[config.mk]
export PLATFORM = ihp-sg13g2
export DESIGN_NAME = nic8_run_ctrl
export DESIGN_NICKNAME = d
export VERILOG_FILES = /design/src/rtl/nic8_run_ctrl.sv
export SDC_FILE = /design/constraint.sdc
export NUM_CORES = 1
export LEC_CHECK = 0
export BUFFER_PORTS_ARGS = -buffer_cell sg13g2_buf_2
export CAP_MARGIN = 30
export CORE_AREA = 20 20 97 115
export CTS_BUF_LIST = sg13g2_buf_8
export CTS_CLUSTER_DIAMETER = 40
export DETAILED_ROUTE_END_ITERATION = 6
export DIE_AREA = 0 0 117 135
export PLACE_DENSITY = 0.71
export RECOVER_POWER = 25
export SYNTH_ARGS = -nofsm -noshare
export SYNTH_HDL_FRONTEND = slang
export SYNTH_SLANG_ARGS = --single-unit
[constraint.sdc]
create_clock -name clk -period 1.8 [get_ports clk]
set_clock_uncertainty 0.05 [all_clocks]
set_input_delay 0.09 -clock clk [delete_from_list [all_inputs] [get_ports clk]]
set_output_delay 0.09 -clock clk [all_outputs]
set_load 0.05 [all_outputs]
[src/rtl/nic8_run_ctrl.sv]
// Run/halt/single-step sequencer producing the nic8 core clock enable.
// Optional output-change watchpoint is compiled in with NIC8_OUT_WATCH_EN.
module nic8_run_ctrl #(
    parameter int CW          = 16,
    parameter bit RESUME_SKIP = 1'b1
) (
    input  logic          clk,
    input  logic          reset,
    input  logic [7:0]    pc,
    input  logic [7:0]    qreg,
    input  logic          cmd_run,
    input  logic          cmd_halt,
    input  logic          cmd_step,
    input  logic          bp_en,
    input  logic [7:0]    bp_addr,
    input  logic [CW-1:0] step_limit,
    output logic          cpu_en,
    output logic          running,
    output logic          halted,
    output logic [2:0]    halt_cause,
    output logic [CW-1:0] step_count
);

    typedef enum logic [1:0] {
        ST_HALTED = 2'd0,
        ST_RUN    = 2'd1,
        ST_STEP   = 2'd2
    } state_t;

    localparam logic [2:0] CAUSE_RESET = 3'd0;
    localparam logic [2:0] CAUSE_HALT  = 3'd1;
    localparam logic [2:0] CAUSE_STEP  = 3'd2;
    localparam logic [2:0] CAUSE_BP    = 3'd3;
    localparam logic [2:0] CAUSE_LIMIT = 3'd4;
    localparam logic [2:0] CAUSE_WATCH = 3'd5;

    state_t        state_q, state_d;
    logic [2:0]    cause_q, cause_d;
    logic          skip_q, skip_d;
    logic [CW-1:0] count_q, count_d;

    logic bp_hit;
    logic lim_hit;
    logic wp_hit;

    assign bp_hit  = bp_en && (pc == bp_addr) && !skip_q;
    assign lim_hit = (step_limit != '0) && (count_q >= step_limit);

`ifdef NIC8_OUT_WATCH_EN
    logic [7:0] q_prev_q;

    // Snapshot of qreg as of the last enabled edge; a difference means an OUT just retired.
    always_ff @(posedge clk or posedge reset) begin
        if (reset) begin
            q_prev_q <= 8'h00;
        end else if (cpu_en) begin
            q_prev_q <= qreg;
        end
    end

    assign wp_hit = !skip_q && (qreg != q_prev_q);
`else
    logic unused_qreg;

    assign unused_qreg = ^qreg;
    assign wp_hit      = 1'b0;
`endif

    // State register
    always_ff @(posedge clk or posedge reset) begin
        if (reset) begin
            state_q <= ST_HALTED;
            cause_q <= CAUSE_RESET;
            skip_q  <= 1'b0;
            count_q <= '0;
        end else begin
            state_q <= state_d;
            cause_q <= cause_d;
            skip_q  <= skip_d;
            count_q <= count_d;
        end
    end

    // Next-state logic; in HALTED a cmd_halt masks step and run without changing the cause.
    always_comb begin
        state_d = state_q;
        cause_d = cause_q;
        skip_d  = skip_q;
        case (state_q)
            ST_HALTED: begin
                if (cmd_halt) begin
                    state_d = ST_HALTED;
                end else if (cmd_step) begin
                    state_d = ST_STEP;
                end else if (cmd_run) begin
                    state_d = ST_RUN;
                    skip_d  = RESUME_SKIP;
                end
            end
            ST_STEP: begin
                state_d = ST_HALTED;
                cause_d = CAUSE_STEP;
            end
            ST_RUN: begin
                skip_d = 1'b0;
                if (cmd_halt) begin
                    state_d = ST_HALTED;
                    cause_d = CAUSE_HALT;
                end else if (bp_hit) begin
                    state_d = ST_HALTED;
                    cause_d = CAUSE_BP;
                end else if (wp_hit) begin
                    state_d = ST_HALTED;
                    cause_d = CAUSE_WATCH;
                end else if (lim_hit) begin
                    state_d = ST_HALTED;
                    cause_d = CAUSE_LIMIT;
                end
            end
            default: begin
                state_d = ST_HALTED;
            end
        endcase
    end

    // Output logic; cpu_en drops in the same cycle any RUN stop condition appears.
    always_comb begin
        cpu_en  = 1'b0;
        running = 1'b0;
        halted  = 1'b0;
        case (state_q)
            ST_STEP:   cpu_en = 1'b1;
            ST_RUN: begin
                running = 1'b1;
                cpu_en  = !cmd_halt && !bp_hit && !lim_hit && !wp_hit;
            end
            default:   halted = 1'b1;
        endcase
    end

    assign count_d    = (cpu_en && (count_q != '1)) ? count_q + 1'b1 : count_q;
    assign halt_cause = cause_q;
    assign step_count = count_q;

endmodule

[ihp-sg13g2_excerpts/config.mk]
# From ihp-sg13g2/config.mk (excerpt)
# The design's config.mk overrides what is set with ?=.
export DONT_USE_CELLS += \
sg13g2_lgcp_1 \
sg13g2_sighold \
sg13g2_slgcp_1 \
sg13g2_dfrbp_2
export MIN_ROUTING_LAYER    ?= Metal2
export MAX_ROUTING_LAYER    ?= Metal5
[ihp-sg13g2_excerpts/tech.lef]
# From ihp-sg13g2/lef/sg13g2_tech.lef (excerpt)
LAYER Metal2
  TYPE ROUTING ;
  DIRECTION VERTICAL ;
  PITCH 0.48 ;
  WIDTH 0.20 ;
END Metal2
LAYER Metal3
  TYPE ROUTING ;
  DIRECTION HORIZONTAL ;
  PITCH 0.42 ;
  WIDTH 0.20 ;
END Metal3
LAYER Metal4
  TYPE ROUTING ;
  DIRECTION VERTICAL ;
  PITCH 0.48 ;
  WIDTH 0.20 ;
END Metal4
LAYER Metal5
  TYPE ROUTING ;
  DIRECTION HORIZONTAL ;
  PITCH 0.42 ;
  WIDTH 0.20 ;
END Metal5
# From ihp-sg13g2/lef/sg13g2_stdcell.lef (excerpt)
SITE CoreSite
  CLASS CORE ;
  SIZE 0.48 BY 3.78 ;
END CoreSite
[ihp-sg13g2_excerpts/setRC.tcl]
# From ihp-sg13g2/setRC.tcl (excerpt)
# kohm/um and pF/um, for estimates until the routed wires are extracted.
set_layer_rc -layer Metal2 -resistance 2.53519E-03 -capacitance 1.69121E-04
set_layer_rc -layer Metal3 -resistance 1.54329E-03 -capacitance 1.82832E-04
set_layer_rc -layer Metal4 -resistance 6.31424E-04 -capacitance 1.66454E-04
set_layer_rc -layer Metal5 -resistance 6.84051E-04 -capacitance 8.57431E-05
set_wire_rc -signal -resistance 2.07259E-03 -capacitance 1.73072E-04
set_wire_rc -clock -resistance 2.48603E-03 -capacitance 1.44812E-04
[ihp-sg13g2_excerpts/cells.lib]
/* Parts of the Liberty data used for synthesis and timing (excerpt, values as in the source). It
   holds, for a selection of cell families, the type with the most instances after synthesis of run
   1. Some cells of the worst setup path after layout of run 1 are included. Delay tables are given
   for some arcs of that path, cut to the rows and columns near its slews and loads. The other
   tables are samples, cut to their first index points. Everything else is left out. */
/* ihp-sg13g2/lib/sg13g2_stdcell_typ_1p20V_25C.lib */
library (sg13g2_stdcell_typ_1p20V_25C) {
  delay_model : table_lookup;
  capacitive_load_unit (1,pf);
  leakage_power_unit : "1pW";
  time_unit : "1ns";
  voltage_unit : "1V";
  nom_temperature : 25;
  nom_voltage : 1.2;
  operating_conditions (sg13g2_stdcell_typ_1p20V_25C) {
    process : 1;
    temperature : 25;
    voltage : 1.2;
  }
  power_lut_template (POWER_7x7ds1) {
    variable_1 : input_transition_time;
    variable_2 : total_output_net_capacitance;
  }
  lu_table_template (TIMING_DELAY_7x7ds1) {
    variable_1 : input_net_transition;
    variable_2 : total_output_net_capacitance;
  }
  power_lut_template (passive_POWER_7x1ds1) {
    variable_1 : input_transition_time;
  }
  cell (sg13g2_buf_2) {
    area : 9.072;
    pin (X) {
      direction : "output";
      function : "A";
      timing () {
        related_pin : "A";
        timing_sense : positive_unate;
        timing_type : combinational;
        cell_fall (TIMING_DELAY_7x7ds1) {
          index_1 ("0.0186, 0.0966");
          index_2 ("0.001, 0.0468");
          values ( \
            "0.0610477, 0.122568", \
            "0.0973287, 0.160149" \
          );
        }
      }
    }
    pin (A) {
      direction : "input";
      capacitance : 0.00261926;
      rise_capacitance : 0.002663;
      fall_capacitance : 0.00257552;
    }
  }
  cell (sg13g2_dfrbpq_1) {
    area : 48.9888;
    cell_leakage_power : 510.516;
    pin (Q) {
      direction : "output";
      function : "IQ";
    }
    pin (CLK) {
      direction : "input";
      capacitance : 0.00276968;
      rise_capacitance : 0.00296935;
      fall_capacitance : 0.00253673;
      internal_power () {
        rise_power (passive_POWER_7x1ds1) {
          index_1 ("0.0186, 0.0966, 0.174");
          values ( \
            "0.0110468, 0.0106605, 0.0106869" \
          );
        }
      }
    }
    pin (D) {
      direction : "input";
      capacitance : 0.00141962;
      rise_capacitance : 0.00140953;
      fall_capacitance : 0.00142972;
    }
    pin (RESET_B) {
      direction : "input";
      capacitance : 0.00508666;
      rise_capacitance : 0.00509659;
      fall_capacitance : 0.00507838;
    }
    ff (IQ,IQN) {
      clear : "RESET_B'";
      clocked_on : "CLK";
      next_state : "D";
    }
  }
  cell (sg13g2_dfrbpq_2) {
    area : 50.8032;
    pin (Q) {
      direction : "output";
      function : "IQ";
      timing () {
        related_pin : "CLK";
        timing_sense : non_unate;
        timing_type : rising_edge;
        cell_rise (TIMING_DELAY_7x7ds1) {
          index_1 ("0.0186, 0.0966");
          index_2 ("0.001, 0.0468");
          values ( \
            "0.167479, 0.239245", \
            "0.205028, 0.276785" \
          );
        }
      }
    }
    pin (CLK) {
      direction : "input";
      capacitance : 0.00277906;
      rise_capacitance : 0.00297907;
      fall_capacitance : 0.00254571;
    }
    pin (D) {
      direction : "input";
      capacitance : 0.00142328;
      rise_capacitance : 0.00141333;
      fall_capacitance : 0.00143324;
    }
    pin (RESET_B) {
      direction : "input";
      capacitance : 0.00513072;
      rise_capacitance : 0.00514108;
      fall_capacitance : 0.00512209;
    }
    ff (IQ,IQN) {
      clear : "RESET_B'";
      clocked_on : "CLK";
      next_state : "D";
    }
  }
  cell (sg13g2_inv_1) {
    area : 5.4432;
    cell_leakage_power : 63.0032;
    pin (Y) {
      direction : "output";
      function : "!(A)";
    }
    pin (A) {
      direction : "input";
      capacitance : 0.00286745;
      rise_capacitance : 0.0029192;
      fall_capacitance : 0.00281571;
    }
  }
  cell (sg13g2_nand2b_1) {
    area : 9.072;
    cell_leakage_power : 128.618;
    pin (Y) {
      direction : "output";
      function : "!(!A_N*B)";
    }
    pin (A_N) {
      direction : "input";
      capacitance : 0.00224218;
      rise_capacitance : 0.0022721;
      fall_capacitance : 0.00221226;
    }
    pin (B) {
      direction : "input";
      capacitance : 0.00302537;
      rise_capacitance : 0.00314371;
      fall_capacitance : 0.00290704;
    }
  }
  cell (sg13g2_nand4_1) {
    area : 10.8864;
    pin (Y) {
      direction : "output";
      function : "!(A*B*C*D)";
      timing () {
        related_pin : "D";
        timing_sense : negative_unate;
        timing_type : combinational;
        cell_fall (TIMING_DELAY_7x7ds1) {
          index_1 ("0.0186, 0.0966");
          index_2 ("0.001, 0.0234, 0.039");
          values ( \
            "0.0829563, 0.26089, 0.383439", \
            "0.108794, 0.289985, 0.412895" \
          );
        }
      }
    }
    pin (A) {
      direction : "input";
      capacitance : 0.00287103;
      rise_capacitance : 0.00290247;
      fall_capacitance : 0.00283958;
    }
    pin (B) {
      direction : "input";
      capacitance : 0.00301034;
      rise_capacitance : 0.00310698;
      fall_capacitance : 0.00291369;
    }
    pin (C) {
      direction : "input";
      capacitance : 0.00302907;
      rise_capacitance : 0.00313842;
      fall_capacitance : 0.00291972;
    }
    pin (D) {
      direction : "input";
      capacitance : 0.00299934;
      rise_capacitance : 0.00312127;
      fall_capacitance : 0.00287742;
    }
  }
  cell (sg13g2_nor2_1) {
    area : 7.2576;
    cell_leakage_power : 82.9235;
    pin (Y) {
      direction : "output";
      function : "!(A+B)";
    }
    pin (A) {
      direction : "input";
      capacitance : 0.00304068;
      rise_capacitance : 0.00301218;
      fall_capacitance : 0.00306918;
    }
    pin (B) {
      direction : "input";
      capacitance : 0.00291906;
      rise_capacitance : 0.00299277;
      fall_capacitance : 0.00284534;
    }
  }
  cell (sg13g2_nor3_2) {
    area : 16.3296;
    pin (Y) {
      direction : "output";
      function : "!(A+B+C)";
      timing () {
        related_pin : "B";
        timing_sense : negative_unate;
        timing_type : combinational;
        cell_rise (TIMING_DELAY_7x7ds1) {
          index_1 ("0.174, 0.3294, 0.6408");
          index_2 ("0.001, 0.0468");
          values ( \
            "0.103805, 0.324675", \
            "0.121817, 0.374676", \
            "0.144463, 0.459076" \
          );
        }
      }
    }
    pin (A) {
      direction : "input";
      capacitance : 0.00575969;
      rise_capacitance : 0.00569391;
      fall_capacitance : 0.00582547;
    }
    pin (B) {
      direction : "input";
      capacitance : 0.0057518;
      rise_capacitance : 0.00575015;
      fall_capacitance : 0.00575344;
    }
    pin (C) {
      direction : "input";
      capacitance : 0.00557185;
      rise_capacitance : 0.00574315;
      fall_capacitance : 0.00540054;
    }
  }
  cell (sg13g2_xnor2_1) {
    area : 14.5152;
    cell_leakage_power : 194.767;
    pin (Y) {
      direction : "output";
      function : "!(A^B)";
      internal_power () {
        related_pin : "B";
        rise_power (POWER_7x7ds1) {
          index_1 ("0.0186, 0.0966");
          index_2 ("0.001, 0.0234, 0.039");
          values ( \
            "0.00795466, 0.0079216, 0.00774113", \
            "0.00761747, 0.00777512, 0.00773681" \
          );
        }
      }
    }
    pin (A) {
      direction : "input";
      capacitance : 0.00562179;
      rise_capacitance : 0.00565498;
      fall_capacitance : 0.0055886;
    }
    pin (B) {
      direction : "input";
      capacitance : 0.00508831;
      rise_capacitance : 0.00510961;
      fall_capacitance : 0.00506701;
    }
  }
}
Word level (Yosys, flattened, before mapping)
Cells that the tools add are included.
Word-level totals
  register bits after elaboration: 22
  output and inout bits: 22
Operators by class
  $add $sub $neg: 1
  order comparisons: 1
  equal/unequal tests: 9
  multiplexer cells: 18
  reductions and logical operators: 18
Operators by type and width (number)
  16-bit by 1-bit adder with 16-bit output, second input constant: 1
  16-bit >= comparator: 1
  16-bit != test, second input constant: 1
  16-bit nonzero test: 1
  2-bit two-way mux: 6
  3-bit two-way mux: 3
  8-bit == test: 1
  4-bit != test, second input constant: 2
  1-bit logical AND: 6
  2-bit != test, second input constant: 3
  3-bit case mux with 2 select lines: 1
  1-bit two-way mux: 5
  1-bit logical NOT: 4
  1-bit case mux with 2 select lines: 2
  2-bit case mux with 2 select lines: 1
  2-bit AND reduction: 2
  4-bit AND reduction: 1
  2-bit nonzero test: 2
  2-bit by 1-bit == test with 1-bit output, second input constant: 1
  2-bit == test, second input constant: 1
  2-bit logical NOT: 1
  2-bit OR reduction: 1

Depth between registers and ports, before layout
Gate-level depths: netlist of run 1.
  depth in word-level cells: 8
  mapped depth: 9

Worst setup path after synthesis of run 1
No wires, ideal clock.
  path type: reg2reg
  start point: register count_q[2] (netlist: step_count[2])
  end point: register count_q[5] (netlist: step_count[5])
  setup time: 0.133 ns
  arrival: 1.622 ns
  data required time: 1.617 ns
  path slack: -0.005 ns
  cell stages (with the launch flop): 10
  period minus slack after synthesis: 1.805 ns
  path through: dfrbpq_1 and4_2 nand4_1 nor3_2 and3_1 buf_8 nand4_1 buf_4 nand4_1 xnor2_1
On the way
  longest elaborated chain between the ends: 6
  elaborated cells between the ends (all ways): 8
  classes of those cells: add/sub (1); order compare (1); eq/ne (1); mux (1); reduce/logical (4)
RTL lines
  start: declaration: line 40  | logic [CW-1:0] count_q, count_d;
  start signal: assignment: line 80  | count_q <= count_d;
  16-bit >= comparator: line 47  | assign lim_hit = (step_limit != '0) && (count_q >= step_limit);
  1-bit logical AND: line 47
  1-bit logical NOT: line 135  | cpu_en = !cmd_halt && !bp_hit && !lim_hit && !wp_hit;
  1-bit logical AND: line 135
  1-bit case mux with 2 select lines: line 131  | case (state_q)
  1-bit logical AND: line 141  | assign count_d = (cpu_en && (count_q != '1)) ? count_q + 1'b1 : count_q;
Parallel ways exist; a longest one is shown, timed or not.
A chain may end at the register's enable or synchronous reset.

Final worst setup path of run 1
  start point: register count_q[2] (netlist: step_count[2])
  end point: register count_q[7] (netlist: step_count[7])
The elaborated chain is that of the path after synthesis.

Use of the excerpt's cells after synthesis of run 1
Instances and area
  dfrbpq_1: number 22, total area 1077.8 um^2
  nand2b_1: number 19, total area 172.4 um^2
  nand4_1: number 15, total area 163.3 um^2
  xnor2_1: number 14, total area 203.2 um^2
  nor2_1: number 12, total area 87.1 um^2
  inv_1: number 12, total area 65.3 um^2
  buf_2: number 2, total area 18.1 um^2
  nor3_2: number 1, total area 16.3 um^2
  types not in the excerpt (18): number 87, total area 921.6 um^2
  total: number 184, total area 2725.1 um^2

Cell delays on the worst setup path of the routed design of run 1
Loads are pin plus wire capacitance. Wire resistance can move a delay away from a plain table lookup.
Start of the path
  path type: reg2reg
  launch clock arrival: 0.1428 ns
Arc by arc
  dfrbpq_2: timing arc CLK -> Q, transitions rise -> rise, input wire delay 0.0000 ns, input slew 0.0276 ns, output load 0.0270 pF, cell delay 0.2125 ns
  and4_2: timing arc C -> X, transitions rise -> rise, input wire delay 0.0002 ns, input slew 0.0662 ns, output load 0.0208 pF, cell delay 0.2244 ns
  nand4_1: timing arc D -> Y, transitions rise -> fall, input wire delay 0.0002 ns, input slew 0.0747 ns, output load 0.0123 pF, cell delay 0.1922 ns
  nor3_2: timing arc B -> Y, transitions fall -> rise, input wire delay 0.0002 ns, input slew 0.1755 ns, output load 0.0147 pF, cell delay 0.1701 ns
  and3_1: timing arc C -> X, transitions rise -> rise, input wire delay 0.0002 ns, input slew 0.1359 ns, output load 0.0075 pF, cell delay 0.1648 ns
  nand4_1: timing arc D -> Y, transitions rise -> fall, input wire delay 0.0000 ns, input slew 0.0494 ns, output load 0.0041 pF, cell delay 0.1179 ns
  buf_4: timing arc A -> X, transitions fall -> fall, input wire delay 0.0000 ns, input slew 0.0954 ns, output load 0.0266 pF, cell delay 0.1171 ns
  buf_2: timing arc A -> X, transitions fall -> fall, input wire delay 0.0005 ns, input slew 0.0360 ns, output load 0.0338 pF, cell delay 0.1130 ns
  nand3_1: timing arc C -> Y, transitions fall -> rise, input wire delay 0.0002 ns, input slew 0.0640 ns, output load 0.0074 pF, cell delay 0.0698 ns
  xnor2_1: timing arc B -> Y, transitions rise -> rise, input wire delay 0.0001 ns, input slew 0.0561 ns, output load 0.0033 pF, cell delay 0.0904 ns
At the end point
  arrival: 1.6168 ns
  data required time: 1.7650 ns
  path slack: 0.1483 ns

==> results of run 1 <==
## through the flow
stage / hold slack, ns / util, % / power (mW) / cell area, um^2 / setup WS (ns)
floorplan: 0.09872 / - / 1.064 / 2729 / 0.006635
global placement: 0.2047 / 47.63 / 1.195 / 3319 / 0.1499
detailed placement: 0.2109 / 47.63 / 1.205 / 3319 / 0.1204
CTS: 0.05594 / 49.56 / 1.545 / 3453 / 0.1094
global route: 0.07391 / 49.56 / 1.599 / 3453 / 0.007634
finish: 0.05904 / 49.56 / 1.536 / 3453 / 0.1483
## cells by family (layout without fill, tap and decap cells)
family,Yosys count,after routing,share of synthesized area (%)
simple gates,96,96,33.62
compound gates,28,28,10.65
xor+xnor,22,22,11.72
buf+inv,16,93,4.461
flops,22,22,39.55
## layer usage
| layer | share of wire, % | vias to the layer above | wire (um) | global-route usage (%) |
|---|---|---|---|---|
| Metal5 | 0 | - | 0 | 0 |
| Metal4 | 2.2 | 0 | 133 | 0 |
| Metal2 | 55 | 660 | 3387 | 14.66 |
| Metal3 | 43 | 33 | 2650 | 8.126 |
| Metal1 | - | 827 | - | - |
## flip-flops by register name, indices dropped and copies added, names as in the netlist
name / cells
state_q: 2
step_count: 16
skip_q: 1
halt_cause: 3
## final cells by class
cell class | count | area (um^2) | share of cell area, %
timing repair buffer | 73 | 645.9 | 18.71
inverter | 12 | 65.32 | 1.892
clock inverter | 3 | 16.33 | 0.4729
sequential | 22 | 1081 | 31.32
multi-input combinational | 146 | 1526 | 44.19
clock buffer | 5 | 117.9 | 3.416
## where the power goes
part           total (mW)  internal [mW]  switching (mW)
logic               0.385          0.142           0.243
clock network       0.340          0.210           0.130
registers           0.811          0.765          0.0465
## what timing repair did
action | 4_1_cts | 5_1_grt
setup buffers | 0 | 0
resized for setup | 0 | 1
endpoints found under the hold margin | 0 | 0
endpoints found under the setup margin | 0 | 3
## critical path: cells and delay by family, from the launching register on
kind | cells | cell delay [ns]
AND/OR/NAND/NOR | 6 | 0.93
buffers and inverters | 2 | 0.23
flip-flops | 1 | 0.21
XOR/XNOR | 1 | 0.09
## worst paths after layout
path / start / end / cells after the start
max: step_count[2]$_DFFE_PP0P_ / step_count[7]$_DFFE_PP0P_ / 9
min: cmd_step / state_q[1]$_DFFE_PP0P_ / 3
max reg2reg: step_count[2]$_DFFE_PP0P_ / step_count[7]$_DFFE_PP0P_ / 9
min reg2reg: skip_q$_DFFE_PP0P_ / skip_q$_DFFE_PP0P_ / 2
max in group asynchronous: reset / step_count[11]$_DFFE_PP0P_ / 4
min in group asynchronous: reset / step_count[1]$_DFFE_PP0P_ / 2
## layout by cell type (no fill, tap or decap), types with 5 or more instances in the layout
cell type,instances
nor4_1,7
o21ai_1,11
nand2_1,6
nor2b_1,10
nor3_1,8
nand3_1,8
xor2_1,8
inv_1,15
buf_8,5
nand2b_1,19
nand4_1,15
buf_1,12
buf_2,60
dfrbpq_1,20
a21oi_1,7
nor2_1,12
xnor2_1,14
==> impl_metrics.tcl, run 1 <==
set metrics [dict create \
    yosysSeqAreaShare_pct 39.55 \
    worst_pin_slew_ns 0.2236 \
    nFillCells 428 \
    synthToLayoutAreaGrowth_pct 26.70 \
    drt_iter0_drc 65 \
    worstHoldPathType "input pin to flip-flop" \
    drtPass1Iterations 4 \
    antenna_found_initial 0 \
    setup_viol 0 \
    syn_area_per_cell_um2 14.81 \
    synthTopCellsByCount "22 x dfrbpq_1, 19 x nand2b_1, 15 x nand4_1, 14 x xnor2_1" \
    period_minus_slack_ns 1.652 \
    cp-end-kind "flip-flop" \
    max_freq_mhz 605.4 \
    drc_errors 0 \
    crit_chain "and4_2 > nand4_1 > nor3_2 > and3_1 > nand4_1 > buf_4 > buf_2 > nand3_1 > xnor2_1" \
    start_kind "flip-flop" \
    die_x_um 117 \
    slew_viol_final 0 \
    hold_viol 0 \
    drv_fanout 0 \
    crit_top_cell "nand4_1" \
    placementRows 24 \
    gp_congestion 0.5260 \
    grt_max_degree 9 \
    die_y_um 135 \
    clockBufferDepth 2 \
    yosys_register_bits 22 \
    tritoncts "built" \
    ant_nets 0 \
    grt_use_total_pct 5.457 \
    grt_pass1_vias 1495 \
    max_slew_margin_pct 91.08 \
    ctsHoldBuffers 0 \
    crit_path_max_fanout 8 \
    die_area_mm2 0.01580 \
    slowest_delay_ns 0.22 \
    crit_type "flip-flop to flip-flop" \
    wl_per_cell_um 23.65 \
    io_pins 68 \
    n_antenna_cell 0 \
    clkTransAtPathRegs_ns 0.03 \
    status "finished clean" \
    rsz0062_at_grt "no" \
    worstPathRequired_ns 1.77 \
    synth_top_cell_by_area "dfrbpq_1" \
    r2r_slack_ns 0.15 \
    core_area_mm2 0.006967 \
    crit_slowest_cell "and4_2" \
    fin_setup_tns_ns 0 \
    grt_pass1_wl_mm 9.532 \
    peakVddDrop_uv 10570 \
    drv_cap 0 \
    dp_hpwl_mm 5.242 \
    insertion_delay_ns 0.14 \
    tap_cells 0 \
    vias 1520 \
    overflow 0 \
    drive_above_1_share_pct 26.82 \
    portBuffers 59 \
    syn_inst 184 \
    synth_top_flop_cell "dfrbpq_1" \
    cp.arrival_ns 1.62 \
    yosysWarnings 1 \
    synth_top_area_share_pct 39.55 \
    synthTopCellsByArea "dfrbpq_1 40%, xnor2_1 7.5%, nand2b_1 6.3%" \
    dp_cells 253 \
    cts_buffers 5 \
    via_per_inst 5.824 \
    routed_wirelength_mm 6.172 \
    clock_sinks 22 \
    final_cell_count_no_fill 261 \
    syn_area_mm2 0.002725 \
    root_buffer "buf_8" \
    syn-num-nets 230 \
    leakagePower_nw 236.3 \
    finalCritPeriodShare_pct 91.76 \
    fin_nets 306 \
    powerDensity_mw_per_mm2 444.9 \
    synth_cell_types 26 \
    initial_core_util_pct 39.11 \
    yosysMostFrequentCell "dfrbpq_1" \
    htree_levels 2 \
]
No activity file was read; power rests on OpenSTA's default activity.
==> run 2, diff against run 1 <==
--- a/config.mk
+++ b/config.mk
@@ -7,12 +7,11 @@
 export LEC_CHECK = 0
 export BUFFER_PORTS_ARGS = -buffer_cell sg13g2_buf_2
 export CAP_MARGIN = 30
-export CORE_AREA = 20 20 97 115
+export CORE_AREA = 20 20 109 129
 export CTS_BUF_LIST = sg13g2_buf_8
 export CTS_CLUSTER_DIAMETER = 40
 export DETAILED_ROUTE_END_ITERATION = 6
-export DIE_AREA = 0 0 117 135
-export PLACE_DENSITY = 0.71
+export DIE_AREA = 0 0 129 149
 export RECOVER_POWER = 25
 export SYNTH_ARGS = -nofsm -noshare
 export SYNTH_HDL_FRONTEND = slang
==> impl_metrics.tcl, run 2 (synthesis gave the netlist of run 1 again) <==
set metrics [dict create \
    root_buffer "buf_8" \
    largest_reg_flops 16 \
    die_x_um 129 \
    gp_congestion 0.5319 \
    final_common_cell "buf_2" \
    clockBufferDepth 2 \
    slew_viol_final 0 \
    drc_errors 0 \
    slowest_delay_ns 0.25 \
    peakVddDrop_uv 4394 \
    worstHoldPathType "input pin to flip-flop" \
    via_per_inst 5.849 \
    dp_hpwl_mm 5.593 \
    cts_buffers 5 \
    synthToLayoutAreaGrowth_pct 25.70 \
    fin_nets 304 \
    drt_iter0_drc 84 \
    pwr-share-comb_pct 24.4 \
    period_minus_slack_ns 1.681 \
    crit_type "flip-flop to primary output" \
    routed_wirelength_mm 6.651 \
    final_cell_count_no_fill 259 \
    wl_per_cell_um 25.68 \
    leakagePower_nw 385.2 \
    crit_family "simple AND/OR/NAND/NOR gates" \
    switching_share_pct 27.16 \
    overflow 0 \
    rsz0062_at_grt "no" \
    io_pins 68 \
    clock_sinks 22 \
    n_antenna_cell 0 \
    ant_nets 0 \
    finalCritPeriodShare_pct 93.39 \
    cp-end-kind "primary output" \
    start_kind "flip-flop" \
    vias 1515 \
    clkPwrFrac_pct 21.9 \
    drive_above_1_share_pct 25.48 \
    hold_viol 0 \
    initial_core_util_pct 29.00 \
    placementRows 28 \
    status "finished clean" \
    fin_setup_tns_ns 0 \
    worst_pin_slew_ns 0.2552 \
    max_slew_margin_pct 89.82 \
    grt_max_degree 9 \
    dp_cells 250 \
    tritoncts "built" \
    drv_fanout 0 \
    crit_chain "nand2b_1 > nand4_1 > or4_1 > nor4_1 > a221oi_1 > buf_2 > buf_2 > buf_2" \
    die_y_um 149 \
    cp_num_buf_inv 3 \
    setup_viol 0 \
    worstPathRequired_ns 1.66 \
    core_area_mm2 0.009399 \
    nFillCells 641 \
    drv_cap 0 \
    final_cell_mix "57 x buf_2, 20 x dfrbpq_1, 19 x nand2b_1" \
    grt_pass1_vias 1546 \
    route.metal4.wl_um 133 \
    max_freq_mhz 594.8 \
    grt_pass1_wl_mm 9.849 \
    insertion_delay_ns 0.14 \
    crit_slowest_cell "or4_1" \
    grt_use_total_pct 4.611 \
    wl_metal3_mm 3.314 \
    htree_levels 2 \
    die_area_mm2 0.01922 \
    drtPass1Iterations 4 \
    drt-metal2-wl_mm 3.202 \
    portBuffers 59 \
    crit_top_cell "buf_2" \
    p_int_mw 1.110 \
    antenna_found_initial 0 \
    clkTransAtPathRegs_ns 0.03 \
    p_sw_mw 0.4139 \
    tap_cells 0 \
    crit_path_max_fanout 8 \
    pwr-share-seq_pct 53.7 \
    cp.arrival_ns 1.54 \
    powerDensity_mw_per_mm2 444.9 \
]
## run 2: worst reg2reg max path: stages (launching register included)
cell and delay (ns):
dfrbpq_1 0.22, and4_2 0.24, nand4_1 0.18, nor3_2 0.17
and3_1 0.16, nand4_1 0.15, buf_1 0.17, nand4_1 0.09
nor2b_1 0.10
## run 2: layout make-up
class / instances / area, um^2 / area share [%]
inverters: 12 / 65.32 / 1.907
flip-flops and latches: 22 / 1081 / 31.57
clock buffers: 5 / 117.9 / 3.443
clock inverters: 3 / 16.33 / 0.4767
repair buffers: 71 / 618.7 / 18.06
multi-input cells: 146 / 1526 / 44.54
## run 2: repair_timing
action | 4_1_cts | 5_1_grt
setup buffers | 0 | 1
resized for setup | 0 | 0
endpoints found under the setup margin | 0 | 1
hold buffers | 0 | 0
## run 2: path summary, 6_finish.rpt
| check | startpoint | end | slack (ns) | cells past startpoint |
|---|---|---|---|---|
| max | step_count[11]$_DFFE_PP0P_ | cpu_en | 0.12 | 8 |
| min | cmd_step | state_q[1]$_DFFE_PP0P_ | 0.07 | 3 |
| max reg2reg | step_count[3]$_DFFE_PP0P_ | step_count[9]$_DFFE_PP0P_ | 0.16 | 8 |
| min reg2reg | skip_q$_DFFE_PP0P_ | skip_q$_DFFE_PP0P_ | 0.24 | 2 |
| max in group asynchronous | reset | skip_q$_DFFE_PP0P_ | 1.12 | 3 |
| min in group asynchronous | reset | step_count[1]$_DFFE_PP0P_ | 0.25 | 2 |
## run 2: metrics by stage
step	area (um^2)	setup slack (ns)	power (mW)	hold slack (ns)	util (%)
global placement	3291	0.1254	1.196	0.2106	35.02
global route	3426	0.006418	1.590	0.08151	36.45
floorplan	2729	0.006635	1.064	0.09872	-
CTS	3426	0.09762	1.543	0.06408	36.45
finish	3426	0.1189	1.524	0.07312	36.45
detailed placement	3291	0.1032	1.203	0.2143	35.02
## run 2: metal layers
layer	share of wire (%)	track usage, %
Metal5	0	0
Metal4	2.0	0
Metal3	50	7.935
Metal2	48	10.78
## run 2: power by group through the flow
stage	sequential (mW)	combinational, mW	clock (mW)
final	0.819	0.372	0.334
after floorplan	0.922	0.141	0
after global routing	0.831	0.400	0.359
after CTS	0.821	0.377	0.345
after global placement	0.825	0.371	0
after detailed placement	0.827	0.376	0
==> run 3, diff against run 2 <==
--- a/config.mk
+++ b/config.mk
@@ -7,11 +7,11 @@
 export LEC_CHECK = 0
 export BUFFER_PORTS_ARGS = -buffer_cell sg13g2_buf_2
 export CAP_MARGIN = 30
-export CORE_AREA = 20 20 109 129
+export CORE_AREA = 20 20 117 139
 export CTS_BUF_LIST = sg13g2_buf_8
 export CTS_CLUSTER_DIAMETER = 40
 export DETAILED_ROUTE_END_ITERATION = 6
-export DIE_AREA = 0 0 129 149
+export DIE_AREA = 0 0 137 159
 export RECOVER_POWER = 25
 export SYNTH_ARGS = -nofsm -noshare
 export SYNTH_HDL_FRONTEND = slang
==> impl_metrics.tcl, run 3 (synthesis gave the netlist of run 1 again) <==
set metrics [dict create \
    status "finished clean" \
    worst_pin_slew_ns 0.2351 \
    final_util_pct 31.51 \
    fin_nets 306 \
    largest_reg_flops 16 \
    drive_above_1_share_pct 26.82 \
    vias 1483 \
    crit_slowest_cell "and4_2" \
    ctsHoldBuffers 0 \
    highest_layer "Metal4" \
    slowest_delay_ns 0.24 \
    worstPathRequired_ns 1.76 \
    crit_top_cell "nand4_1" \
    route.metal4.wl_um 137 \
    rsz0062_at_grt "no" \
    ant_nets 0 \
    antenna_found_initial 0 \
    pwr-share-comb_pct 24.6 \
    clockBufferDepth 2 \
    final_common_cell "buf_2" \
    root_buffer "buf_8" \
    grt_max_degree 9 \
    crit_path_max_fanout 8 \
    dp_hpwl_mm 5.663 \
    switching_share_pct 27.14 \
    final_cell_count_no_fill 261 \
    drt-metal2-wl_mm 3.570 \
    grt_pass1_vias 1507 \
    n_antenna_cell 0 \
    die_area_mm2 0.02178 \
    max_freq_mhz 600.6 \
    drv_cap 0 \
    grt_pass1_wl_mm 9.979 \
    routed_wirelength_mm 6.612 \
    pre_cts_slack_ns 0.1289 \
    synthToLayoutAreaGrowth_pct 26.50 \
    dp_cells 252 \
    htree_levels 2 \
    max_slew_margin_pct 90.62 \
    crit_type "flip-flop to flip-flop" \
    tap_cells 0 \
    overflow 0 \
    pwr-share-seq_pct 53.6 \
    crit_chain "and4_2 > nand4_1 > nor3_2 > and3_1 > nand4_1 > buf_1 > nand4_1 > xnor2_1" \
    cts_setup_buffers 0 \
    clkTransAtPathRegs_ns 0.03 \
    post-route-cell-area_mm2 0.003447 \
    die_y_um 159 \
    period_minus_slack_ns 1.665 \
    start_kind "flip-flop" \
    finalPower_mw 1.531 \
    grt_use_total_pct 4.079 \
    drc_errors 0 \
    layout_setup_ws_ns 0.1351 \
    leakagePower_nw 481.9 \
    finalCritPeriodShare_pct 92.50 \
    cp-end-kind "flip-flop" \
    powerDensity_mw_per_mm2 444.1 \
    initial_core_util_pct 24.91 \
    core_area_mm2 0.01094 \
    hold_viol 0 \
    fin_setup_tns_ns 0 \
    cts_buffers 5 \
    slew_viol_final 0 \
    via_per_inst 5.682 \
    placementRows 30 \
    worstHoldPathType "input pin to flip-flop" \
    hold_ws_ns 0.06922 \
    ctsResizeCount 0 \
    p_sw_mw 0.4155 \
    p_int_mw 1.115 \
    wl_per_cell_um 25.33 \
    wl_metal3_mm 2.904 \
    drt_iter0_drc 69 \
    gp_congestion 0.5743 \
    clock_sinks 22 \
    tritoncts "built" \
    place_area_mm2 0.003306 \
    io_pins 68 \
    drv_fanout 0 \
    portBuffers 59 \
    setup_viol 0 \
    final_cell_mix "61 x buf_2, 20 x dfrbpq_1, 19 x nand2b_1" \
    peakVddDrop_uv 5978 \
    drtPass1Iterations 4 \
    clkPwrFrac_pct 21.8 \
    cp.arrival_ns 1.63 \
    insertion_delay_ns 0.14 \
    die_x_um 137 \
]
## run 3: cell count changes in the layout (fill, tap and decap cells not counted), sizes merged
| cell | previous run | this run |
|---|---|---|
| buf | 76 | 78 |
## run 3: final timing paths
kind                                            from                    endpoint  slack, ns  cells past startpoint
max reg2reg                step_count[3]$_DFFE_PP0P_  step_count[10]$_DFFE_PP0P_       0.14                      8
max in group asynchronous                      reset   step_count[4]$_DFFE_PP0P_       1.22                      3
min reg2reg                       skip_q$_DFFE_PP0P_          skip_q$_DFFE_PP0P_       0.24                      2
min                                         cmd_step      state_q[1]$_DFFE_PP0P_       0.07                      3
min in group asynchronous                      reset  step_count[15]$_DFFE_PP0P_       0.20                      2
max                        step_count[3]$_DFFE_PP0P_  step_count[10]$_DFFE_PP0P_       0.14                      8
## run 3: power by group through the flow
stage	clock network [mW]	logic, mW	registers (mW)
floorplan	0	0.141	0.922
global placement	0	0.372	0.825
detailed placement	0	0.376	0.827
CTS	0.344	0.377	0.821
global route	0.359	0.406	0.827
finish	0.333	0.377	0.821
## run 3: cell type report
cell class / count / area [um^2]
fill: 745 / 7493
sequential: 22 / 1081
timing repair buffer: 73 / 640.5
clock buffer: 5 / 117.9
multi-input combinational: 146 / 1526
clock inverter: 3 / 16.33
inverter: 12 / 65.32
## run 3: worst max-delay path: cells and delay by family, from the launching register on
kind	cells	cell delay, ns
buffers and inverters	1	0.18
flip-flops	1	0.22
XOR/XNOR	1	0.10
AND/OR/NAND/NOR	6	0.99
## run 3: per-layer routing
layer / vias up / global-route usage, %
Metal5: - / 0
Metal3: 24 / 6.588
Metal4: 0 / 0
Metal1: 826 / -
Metal2: 633 / 10.16
